**src/rtl/vga_timing_ctrl.sv**
```systemverilog
// 640x480@60 VGA timing generator.
// Counters produce the pixel address for the picture stage. Sync, active and
// frame flags are delayed to line up with the colour that comes back LAT
// cycles later. RGB is forced to zero outside the active area.
module vga_timing_ctrl #(
    parameter int unsigned H_SYNC = 96,
    parameter int unsigned H_BP   = 48,
    parameter int unsigned H_ACT  = 640,
    parameter int unsigned H_FP   = 16,
    parameter int unsigned V_SYNC = 2,
    parameter int unsigned V_BP   = 33,
    parameter int unsigned V_ACT  = 480,
    parameter int unsigned V_FP   = 10,
    parameter int unsigned LAT    = 2     // picture-stage latency, 1..4
) (
    input  logic        clk_div,
    input  logic        clrn,
    input  logic [23:0] vga_data,
    output logic [9:0]  h_addr,
    output logic [9:0]  v_addr,
    output logic        hsync,
    output logic        vsync,
    output logic        valid,
    output logic [7:0]  vga_r,
    output logic [7:0]  vga_g,
    output logic [7:0]  vga_b,
    output logic        frame_start
);

    localparam int unsigned H_TOT = H_SYNC + H_BP + H_ACT + H_FP;
    localparam int unsigned V_TOT = V_SYNC + V_BP + V_ACT + V_FP;

    localparam logic [9:0] H_LAST    = 10'(H_TOT - 1);
    localparam logic [9:0] V_LAST    = 10'(V_TOT - 1);
    localparam logic [9:0] H_SYNC_E  = 10'(H_SYNC);
    localparam logic [9:0] V_SYNC_E  = 10'(V_SYNC);
    localparam logic [9:0] H_ACT_B   = 10'(H_SYNC + H_BP);
    localparam logic [9:0] V_ACT_B   = 10'(V_SYNC + V_BP);
    localparam logic [9:0] H_ACT_E   = 10'(H_SYNC + H_BP + H_ACT);
    localparam logic [9:0] V_ACT_E   = 10'(V_SYNC + V_BP + V_ACT);

    logic [9:0]  h_cnt;
    logic [9:0]  v_cnt;
    logic        hs_raw;
    logic        vs_raw;
    logic        act_raw;
    logic        frm_raw;

    // Stage k holds the flags of the address issued k+1 cycles ago.
    logic [LAT:0] hs_pipe;
    logic [LAT:0] vs_pipe;
    logic [LAT:0] vld_pipe;
    logic [LAT:0] frm_pipe;
    logic [23:0]  rgb_q;

    // Pixel / line counters; line order is sync, back porch, active, front porch.
    always_ff @(posedge clk_div or negedge clrn) begin
        if (!clrn) begin
            h_cnt <= '0;
            v_cnt <= '0;
        end else if (h_cnt == H_LAST) begin
            h_cnt <= '0;
            v_cnt <= (v_cnt == V_LAST) ? '0 : v_cnt + 10'd1;
        end else begin
            h_cnt <= h_cnt + 10'd1;
        end
    end

    // Raw timing flags and pixel address decoded straight from the counters.
    always_comb begin
        hs_raw  = (h_cnt >= H_SYNC_E);
        vs_raw  = (v_cnt >= V_SYNC_E);
        act_raw = (h_cnt >= H_ACT_B) && (h_cnt < H_ACT_E) &&
                  (v_cnt >= V_ACT_B) && (v_cnt < V_ACT_E);
        h_addr  = act_raw ? h_cnt - H_ACT_B : '0;
        v_addr  = act_raw ? v_cnt - V_ACT_B : '0;
        frm_raw = act_raw && (h_cnt == H_ACT_B) && (v_cnt == V_ACT_B);
    end

    // Delay line for the flags; reset parks syncs inactive (high) and blanks.
    always_ff @(posedge clk_div or negedge clrn) begin
        if (!clrn) begin
            hs_pipe  <= '1;
            vs_pipe  <= '1;
            vld_pipe <= '0;
            frm_pipe <= '0;
        end else begin
            hs_pipe  <= {hs_pipe[LAT-1:0],  hs_raw};
            vs_pipe  <= {vs_pipe[LAT-1:0],  vs_raw};
            vld_pipe <= {vld_pipe[LAT-1:0], act_raw};
            frm_pipe <= {frm_pipe[LAT-1:0], frm_raw};
        end
    end

    // Colour arrives while its act flag sits one stage short of the output,
    // so sampling it here lands it in the same cycle as that flag's output.
    always_ff @(posedge clk_div or negedge clrn) begin
        if (!clrn) rgb_q <= '0;
        else       rgb_q <= vld_pipe[LAT-1] ? vga_data : '0;
    end

    assign hsync       = hs_pipe[LAT];
    assign vsync       = vs_pipe[LAT];
    assign valid       = vld_pipe[LAT];
    assign frame_start = frm_pipe[LAT];
    assign vga_r       = rgb_q[23:16];
    assign vga_g       = rgb_q[15:8];
    assign vga_b       = rgb_q[7:0];

endmodule

```
**config.mk**
```make
export PLATFORM = ihp-sg13g2
export DESIGN_NAME = vga_timing_ctrl
export DESIGN_NICKNAME = d
export VERILOG_FILES = /design/src/rtl/vga_timing_ctrl.sv
export SDC_FILE = /design/constraint.sdc
export NUM_CORES = 1
export LEC_CHECK = 0
export ABC_AREA = 0
export BUFFER_PORTS_ARGS = -buffer_cell sg13g2_buf_1
export CAP_MARGIN = 30
export CORE_UTILIZATION = 25
export DETAILED_ROUTE_END_ITERATION = 10
export GPL_TIMING_DRIVEN = 1
export PLACE_DENSITY = 0.51
export SYNTH_ARGS = -nofsm -noshare
export SYNTH_HDL_FRONTEND = slang
export SYNTH_SLANG_ARGS = --single-unit
export TNS_END_PERCENT = 10
```
**constraint.sdc**
```tcl
create_clock -name clk_div -period 1.6 [get_ports clk_div]
set_input_delay 0.08 -clock clk_div [delete_from_list [all_inputs] [get_ports clk_div]]
set_output_delay 0.08 -clock clk_div [all_outputs]
set_load 0.02 [all_outputs]
```
==> results of run 1 <==
flip-flops by register name, indices dropped and copies added, names as in the netlist:
| register | cells |
|---|---|
| rgb_q | 24 |
| h_cnt | 10 |
| v_cnt | 10 |
| frm_pipe | 3 |
| hs_pipe | 3 |
| vld_pipe | 3 |
| vs_pipe | 3 |
per-stage QoR:
stage	cell area [um2]	total power, mW	hold WS (ns)	cells	setup slack, ns
global route	5640	2.50	0.146	351	0.00139
global placement	5080	1.92	0.184	315	0.285
CTS	5610	2.44	0.147	349	0.0366
finish	5640	2.42	0.142	351	0.150
detailed placement	5080	1.92	0.184	315	0.253
floorplan	4550	1.88	0.167	234	0.462
path summary, 6_finish.rpt:
check | start | endpoint | slack, ns
min | clrn | hs_pipe[2] | 0.14
min reg2reg | frm_pipe[1] | frm_pipe[2] | 0.19
max | h_cnt[6] | v_addr[7] | 0.15
max reg2reg | v_cnt[0] | v_cnt[8] | 0.29
min in group clk_div | frm_pipe[1] | frm_pipe[2] | 0.19
max in group asynchronous | clrn | rgb_q[3] | 0.93
layout make-up:
| cell class | count | area share (%) |
|---|---|---|
| inverter | 9 | 0.966 |
| tie | 1 | 0.129 |
| timing repair buffer | 121 | 19.6 |
| clock buffer | 9 | 2.32 |
| sequential | 56 | 48.7 |
| multi-input combinational | 155 | 28.3 |
cells by family (layout without fill, tap and decap cells):
kind of cell	after synthesis	after routing	share of synthesized area, %
compound gates	21	21	4.54
xor+xnor	18	18	5.74
buf+inv	22	139	4.62
flops	56	56	60.3
mux	1	1	0.399
other cells	1	1	0.159
simple gates	115	115	24.3
power by group through the flow:
stage	Combinational [mW]	Clock [mW]	Sequential [mW]
2_1_floorplan	0.00141	0	1.88
3_3_place_gp	0.0386	0	1.88
3_5_place_dp	0.0383	0	1.88
4_1_cts	0.0745	0.518	1.85
5_1_grt	0.0820	0.569	1.85
6_report	0.0734	0.497	1.85
layer usage:
metal | routed length (um) | global-route usage, % | vias to the layer above
Metal3 | 4640 | 7.56 | 8
Metal4 | 17 | 0 | 0
Metal1 | - | - | 1047
Metal2 | 4420 | 10.0 | 839
Metal5 | 0 | 0 | -
cell usage in the layout (no fill, tap or decap):
| cell | count |
|---|---|
| dfrbpq_2 | 1 |
| a22oi_1 | 3 |
| buf_2 | 6 |
| dlygate4sd3_1 | 24 |
| buf_4 | 9 |
| a21o_1 | 3 |
| tielo | 1 |
| inv_1 | 8 |
| nand2b_2 | 1 |
| nor2_1 | 12 |
| a21oi_1 | 5 |
| nand4_1 | 5 |
| nand3_1 | 7 |
| or2_1 | 2 |
| and3_1 | 2 |
| nor4_1 | 3 |
| nor4_2 | 1 |
| nor2b_1 | 6 |
| and4_2 | 1 |
| nor2_2 | 10 |
| mux2_1 | 1 |
| o21ai_1 | 10 |
| or2_2 | 1 |
| nand2b_1 | 2 |
| nand3b_1 | 2 |
| inv_4 | 1 |
| nor3_2 | 2 |
| nand2_1 | 16 |
| or3_1 | 2 |
| buf_1 | 91 |
| xnor2_1 | 14 |
| dfrbpq_1 | 55 |
| nor3_1 | 5 |
| and2_2 | 1 |
| and4_1 | 3 |
| xor2_1 | 4 |
| and2_1 | 31 |
Yosys cell counts, drive strengths merged:
cell type	n	area share, %
xnor2	14	4.5
nor4	4	1.2
nand4	5	1.2
and3	2	0.56
a22oi	3	0.71
inv	9	1.2
xor2	4	1.3
nor2	22	4.3
buf	13	3.4
a21o	3	0.84
tielo	1	0.16
nor3	7	1.7
and2	32	6.4
nor2b	6	1.2
a21oi	5	1.0
or3	2	0.56
nand3b	2	0.56
nand2	16	2.6
and4	4	1.3
mux2	1	0.40
nand3	7	1.4
o21ai	10	2.0
nand2b	3	0.72
or2	3	0.60
dfrbpq	56	60
what timing repair did:
action | 4_1_cts | 5_1_grt
pin swaps | 0 | 2
endpoints found under the hold margin | 24 | 0
cloned | 0 | 0
setup endpoints to repair | 4 | 15
hold buffers | 24 | 0
resized for setup | 0 | 6
setup buffers | 1 | 2
==> flow_metrics.env, run 1 <==
export IMPL_status="completed"
export IMPL_ys_ff_latch=56
export IMPL_cp_cell_sequence="or2_2, or3_1, a22oi_1, nand2b_2, buf_2, a21oi_1, buf_2"
export IMPL_p_int_mw=2.10
export IMPL_fin_util_pct=31.7
export IMPL_rsz0062_at_grt="no"
export IMPL_crit_path_frequent_cell="buf_2"
export IMPL_first_global_vias=2080
export IMPL_layout_min_cycle_time_ns=1.45
export IMPL_detailed_place_hpwl_um=6840
export IMPL_track_usage_pct=4.34
export IMPL_critPathArrivalTime_ns=1.37
export IMPL_cts_htree_levels=3
export IMPL_clk_latency_ns=0.23
export IMPL_avgRoutedWirePerCell_um=25.9
export IMPL_regArea_um2=2750
export IMPL_p_per_area_nw_per_um2=430
export IMPL_gp_congestion=0.476
export IMPL_rows=35
export IMPL_postSynthCellCount=234
export IMPL_fin_crit_sh_pct=90.6
export IMPL_tightest_slew_ns=0.247
export IMPL_io_pins=74
export IMPL_ant_nets=0
export IMPL_drive_above_1_share_pct=9.69
export IMPL_grt_overflow=0
export IMPL_critPathTopFamily="simple AND/OR/NAND/NOR gates"
export IMPL_num_vias=1894
export IMPL_clock_skew_final_ns=0.00797
export IMPL_start_kind="flop"
export IMPL_seq_area_frac_synth_pct=60.3
export IMPL_drc=0
export IMPL_num_antenna_cells=0
export IMPL_drv_slew=0
export IMPL_cts_tree="done"
export IMPL_multi_input_area_um2=1590
export IMPL_power_frac_comb_pct=3.0
export IMPL_drv_fanout=0
export IMPL_p_clk_share_pct=20.5
export IMPL_crit_path_max_fanout=7
export IMPL_clock_sinks=56
export IMPL_fmax_ghz=0.690
export IMPL_synth_cell_types=35
export IMPL_finalHoldViolations=0
export IMPL_crit_path_max_incr_delay_ns=0.22
export IMPL_path_class="reg2out"
export IMPL_cts_made_buffers=9
export IMPL_hp_class="in2async"
export IMPL_cp_depth=7
export IMPL_antenna_found_initial=0
export IMPL_irDropWorstVdd_mv=3.03
export IMPL_coreArea_um2=17800
export IMPL_die_area_um2=28900
export IMPL_p_switching_mw=0.318
export IMPL_drv_cap=0
export IMPL_die_w_um=170
export IMPL_pwr_share_seq_pct=76.5
export IMPL_nNetsFinal=379
export IMPL_rr_worst_depth=5
export IMPL_cp_num_buf_inv=2
export IMPL_grt_max_degree=9
export IMPL_buffer_ports_inserted=72
export IMPL_initial_core_util_pct=25.6
export IMPL_n_fill_cell=1188
export IMPL_syn_area_um2=4550
export IMPL_p_leak_nw=782
export IMPL_crit_required_ns=1.52
export IMPL_grt_pass1_wl_um=14000
export IMPL_vias_per_cell=5.40
export IMPL_clkTransAtPathRegs_ns=0.05
export IMPL_area_delta_synth_final_pct=23.8
export IMPL_die_height_um=170
export IMPL_drt_pass1_iterations=4
export IMPL_routed_wirelength_um=9080
export IMPL_critPathCaptureType="output port"
export IMPL_setup_violations_final=0
export IMPL_cts_root_buf="buf_4"
export IMPL_drt_iter0_drc=125
export IMPL_synth_warnings=1
export IMPL_tapCellCount=0
export IMPL_clockBufferDepth=2
export IMPL_syn_avg_cell_area_um2=19.5
export IMPL_slew_headroom_pct=90.1
export IMPL_synth_nets=260
export IMPL_tns_ns=0
export IMPL_cpMaxStageDelayCell="dfrbpq_2"
export IMPL_switching_share_pct=13.1
Note: power is estimated with default switching activity, not from simulation.
==> inputs of run 2 (changes only) <==
PLACE_DENSITY = 0.46   (was 0.51)
==> flow_metrics.env, run 2 (synthesis gave the netlist of run 1 again) <==
export IMPL_antenna_found_initial=0
export IMPL_drive_above_1_share_pct=11.5
export IMPL_placed_cell_area_um2=5090
export IMPL_grt_util_metal2_pct=10.4
export IMPL_critPathArrivalTime_ns=1.40
export IMPL_cts_htree_levels=3
export IMPL_avgRoutedWirePerCell_um=25.0
export IMPL_cts_made_buffers=9
export IMPL_n_fill_cell=1190
export IMPL_drt_pass1_iterations=4
export IMPL_largest_reg_flops=24
export IMPL_layout_min_cycle_time_ns=1.48
export IMPL_dpl_worst_slack_ns=0.212
export IMPL_p_per_area_nw_per_um2=423
export IMPL_die_w_um=170
export IMPL_grt_use_metal3_pct=7.31
export IMPL_vias_per_cell=5.44
export IMPL_design_area_um2=5700
export IMPL_grt_max_degree=9
export IMPL_worst_slack_ns=0.124
export IMPL_irDropWorstVdd_mv=4.52
export IMPL_drt_iter0_drc=86
export IMPL_path_class="reg2out"
export IMPL_clockBufferDepth=2
export IMPL_cts_root_buf="buf_4"
export IMPL_startpoint="v_cnt[3]"
export IMPL_buffer_ports_inserted=72
export IMPL_tapCellCount=0
export IMPL_largestRegisters="rgb_q x24, h_cnt x10, v_cnt x10"
export IMPL_rows=35
export IMPL_status="completed"
export IMPL_finalPower_mw=2.41
export IMPL_area_delta_synth_final_pct=25.2
export IMPL_drv_slew=0
export IMPL_ant_nets=0
export IMPL_cp_num_buf_inv=4
export IMPL_setup_violations_final=0
export IMPL_regArea_um2=2750
export IMPL_die_height_um=170
export IMPL_initial_core_util_pct=25.6
export IMPL_finalHoldViolations=0
export IMPL_coreArea_um2=17800
export IMPL_fin_crit_sh_pct=92.2
export IMPL_grt_pass1_wl_um=14200
export IMPL_gp_congestion=0.470
export IMPL_regMostFlops="rgb_q"
export IMPL_tightest_slew_ns=0.246
export IMPL_layout_common_cells="buf_1 (93), dfrbpq_1 (53), and2_1 (31)"
export IMPL_top_usage_layer="Metal2"
export IMPL_grt_util_metal4_pct=0
export IMPL_routed_wirelength_um=8930
export IMPL_clkTransAtPathRegs_ns=0.05
export IMPL_clk_latency_ns=0.23
export IMPL_crit_required_ns=1.52
export IMPL_num_vias=1943
export IMPL_rr_startpoint="v_cnt[1]"
export IMPL_crit_path_frequent_cell="buf_2"
export IMPL_critPathCaptureType="output port"
export IMPL_drv_cap=0
export IMPL_nNetsFinal=385
export IMPL_final_common_cell="buf_1"
export IMPL_crit_path_max_incr_delay_ns=0.25
export IMPL_fmax_ghz=0.678
export IMPL_p_leak_nw=777
export IMPL_clock_skew_final_ns=0.00825
export IMPL_first_global_vias=2096
export IMPL_critPathTopFamily="simple AND/OR/NAND/NOR gates"
export IMPL_grt_overflow=0
export IMPL_die_area_um2=28900
export IMPL_multi_input_area_um2=1600
export IMPL_cts_tree="done"
export IMPL_cpMaxStageDelayCell="dfrbpq_1"
export IMPL_hp_class="in2async"
export IMPL_slew_headroom_pct=90.2
export IMPL_drc=0
export IMPL_crit_path_max_fanout=8
export IMPL_track_usage_pct=4.35
export IMPL_detailed_place_hpwl_um=6820
export IMPL_num_antenna_cells=0
export IMPL_drv_fanout=0
export IMPL_timing_hold_ws_ns=0.179
export IMPL_cp_cell_sequence="nor3_2, buf_2, a21oi_1, nor3_1, nand2b_2, buf_4, inv_4, and3_1, buf_2"
export IMPL_start_kind="flop"
export IMPL_io_pins=74
export IMPL_clock_sinks=56
-- run 2: cell types whose count changed in the layout (fill, tap and decap cells not counted), sizes merged --
cell	before	now
buf	106	112
-- run 2: worst reg2reg max path: stages (launching register included) --
cell	delay, ns
dfrbpq_1	0.29
and2_2	0.19
nand3_1	0.16
nor4_2	0.26
nand4_1	0.19
xnor2_1	0.12
-- run 2: layout make-up --
type                            instances  share of cell area (%)
Sequential cell                        56                    48.2
Multi-Input combinational cell        155                    28.0
Tie cell                                1                   0.127
Clock buffer                            9                    2.29
Timing Repair Buffer                  127                    20.4
Inverter                                9                   0.955
-- run 2: layer usage --
layer   share of wire, %  routed length, um
Metal4              0.47                 42
Metal5                 0                  0
Metal2                49               4410
Metal3                50               4480
-- run 2: worst paths after layout --
kind,slack (ns),cells after the start,to
min,0.18,1,rgb_q[17]
min reg2reg,0.19,0,vld_pipe[1]
min in group clk_div,0.19,0,vld_pipe[1]
max,0.12,9,h_addr[7]
max reg2reg,0.27,5,v_cnt[8]
max in group asynchronous,0.99,3,rgb_q[10]
-- run 2: report_power, final --
group,internal (mW),switching (mW)
registers,1.85,0
clock network,0.208,0.277
logic,0.0451,0.0296
total,2.11,0.307
-- run 2: through the flow --
step / TNS, ns / util, % / std cells
6_report: 0 / 32.1 / 357
5_1_grt: -0.0449 / 32.1 / 357
4_1_cts: 0 / 31.7 / 351
3_5_place_dp: 0 / 28.6 / 315
3_3_place_gp: 0 / 28.6 / 315
2_1_floorplan: 0 / - / 234
-- run 2: timing repair --
item,4_1_cts,5_1_grt
setup buffers,3,6
pin swaps,0,5
resized for setup,1,8
hold buffers,24,0
setup endpoints to repair,12,19
hold endpoints to repair,24,0
==> inputs of run 3 (changes only) <==
RECOVER_POWER = 100   (was default)
==> flow_metrics.env, run 3 (synthesis gave the netlist of run 1 again) <==
export IMPL_start_kind="flop"
export IMPL_drive_above_1_share_pct=10.6
export IMPL_io_pins=74
export IMPL_numPlacedInstances=315
export IMPL_vias_per_cell=5.43
export IMPL_ant_nets=0
export IMPL_grt_max_degree=9
export IMPL_clock_skew_final_ns=0.00732
export IMPL_initial_core_util_pct=25.6
export IMPL_regMostFlops="rgb_q"
export IMPL_area_delta_synth_final_pct=25.1
export IMPL_drv_cap=0
export IMPL_grt_overflow=0
export IMPL_p_per_area_nw_per_um2=424
export IMPL_critPathArrivalTime_ns=1.39
export IMPL_tapCellCount=0
export IMPL_rr_startpoint="v_cnt[1]"
export IMPL_crit_path_max_fanout=5
export IMPL_critPathCaptureType="output port"
export IMPL_tightest_slew_ns=0.237
export IMPL_drv_fanout=0
export IMPL_clkTransAtPathRegs_ns=0.05
export IMPL_gp_congestion=0.470
export IMPL_setup_violations_final=0
export IMPL_largest_reg_flops=24
export IMPL_tns_ns=0
export IMPL_path_class="reg2out"
export IMPL_fmax_ghz=0.679
export IMPL_routed_wirelength_um=8940
export IMPL_final_common_cell="buf_1"
export IMPL_die_w_um=170
export IMPL_grt_pass1_wl_um=14200
export IMPL_coreArea_um2=17800
export IMPL_crit_path_frequent_cell="buf_2"
export IMPL_drv_slew=0
export IMPL_track_usage_pct=4.35
export IMPL_fin_crit_sh_pct=92.0
export IMPL_largestRegisters="rgb_q x24, h_cnt x10, v_cnt x10"
export IMPL_drt_pass1_iterations=4
export IMPL_status="completed"
export IMPL_clockBufferDepth=2
export IMPL_cp_cell_sequence="nor3_2, buf_2, a21oi_1, nor3_1, nand2b_2, buf_4, inv_4, and3_1, buf_2"
export IMPL_die_area_um2=28900
export IMPL_worstSetupEndpoint="h_addr[7]"
export IMPL_crit_required_ns=1.52
export IMPL_cts_root_buf="buf_4"
export IMPL_clock_sinks=56
export IMPL_finalHoldViolations=0
export IMPL_die_height_um=170
export IMPL_placed_cell_area_um2=5090
export IMPL_crit_path_max_incr_delay_ns=0.23
export IMPL_cts_made_buffers=9
export IMPL_layout_min_cycle_time_ns=1.47
export IMPL_startpoint="v_cnt[4]"
export IMPL_hp_class="in2async"
export IMPL_antenna_found_initial=0
export IMPL_cts_htree_levels=3
export IMPL_regToRegEndpoint="v_cnt[8]"
export IMPL_cpMaxStageDelayCell="dfrbpq_1"
export IMPL_n_fill_cell=1190
export IMPL_rr_worst_depth=5
export IMPL_avgRoutedWirePerCell_um=25.0
export IMPL_detailed_place_hpwl_um=6820
export IMPL_nNetsFinal=385
export IMPL_irDropWorstVdd_mv=4.52
export IMPL_drt_iter0_drc=81
export IMPL_layout_common_cells="buf_1 (96), dfrbpq_1 (53), and2_1 (31)"
export IMPL_first_global_vias=2096
export IMPL_buffer_ports_inserted=72
export IMPL_clk_latency_ns=0.23
export IMPL_fin_cells=357
export IMPL_num_vias=1938
export IMPL_p_leak_nw=777
export IMPL_cts_tree="done"
export IMPL_reg2reg_slack_ns=0.28
export IMPL_num_antenna_cells=0
export IMPL_slew_headroom_pct=90.6
export IMPL_drc=0
export IMPL_rows=35
export IMPL_design_area_um2=5700
## run 3: changes by cell type in the layout (fill, tap and decap cells not counted)
| cell | delta |
|---|---|
| buf_1 | +3 |
| buf_2 | -3 |
## run 3: metal layers
| layer | vias to the layer above | global-route usage [%] | wire, um |
|---|---|---|---|
| Metal5 | - | 0 | 0 |
| Metal4 | 0 | 0 | 24 |
| Metal3 | 9 | 7.31 | 4490 |
| Metal2 | 867 | 10.4 | 4420 |
| Metal1 | 1062 | - | - |
## run 3: cell type report
cell class              instances  area [um2]  share of cell area (%)
multi-input cells             155        1600                    28.0
clock buffers                   9         131                    2.29
repair buffers                127        1160                    20.3
inverters                       9        54.4                   0.956
tie cells                       1        7.26                   0.127
flip-flops and latches         56        2750                    48.3
## run 3: worst min path at each step
stage	from	endpoint	slack (ns)	depth (start not counted)
2_1_floorplan	vga_data[22]	rgb_q[22]	0.17	1
3_3_place_gp	vs_pipe[1]	vs_pipe[2]	0.18	0
3_5_place_dp	vs_pipe[0]	vs_pipe[1]	0.19	0
4_1_cts	clrn	rgb_q[17]	0.18	1
5_1_grt	clrn	rgb_q[21]	0.18	1
6_report	clrn	rgb_q[17]	0.17	1
## run 3: repair_timing
item,4_1_cts,5_1_grt
setup buffers,3,6
gates resized for setup,1,8
endpoints found under the setup margin,12,19
endpoints found under the hold margin,24,0
hold buffers,24,0
pin swaps,0,5
## run 3: critical path: cells and delay by family, from the launching register on
family,cells,cell delay [ns]
flops,1,0.23
buf+inv,4,0.36
compound gates,1,0.07
simple gates,4,0.51
## run 3: power breakdown
group	switching (mW)	internal, mW
Sequential	0	1.85
Clock	0.277	0.208
Combinational	0.0296	0.0443
Total	0.306	2.10
## run 3: metrics by stage
stage | hold slack [ns] | power, mW | utilization, % | setup slack [ns]
after floorplan | 0.167 | 1.88 | - | 0.462
after global placement | 0.185 | 1.92 | 28.6 | 0.206
after detailed placement | 0.185 | 1.92 | 28.6 | 0.212
after CTS | 0.177 | 2.44 | 31.7 | 0.0243
after global routing | 0.181 | 2.48 | 32.0 | -0.0159
final | 0.174 | 2.41 | 32.0 | 0.128
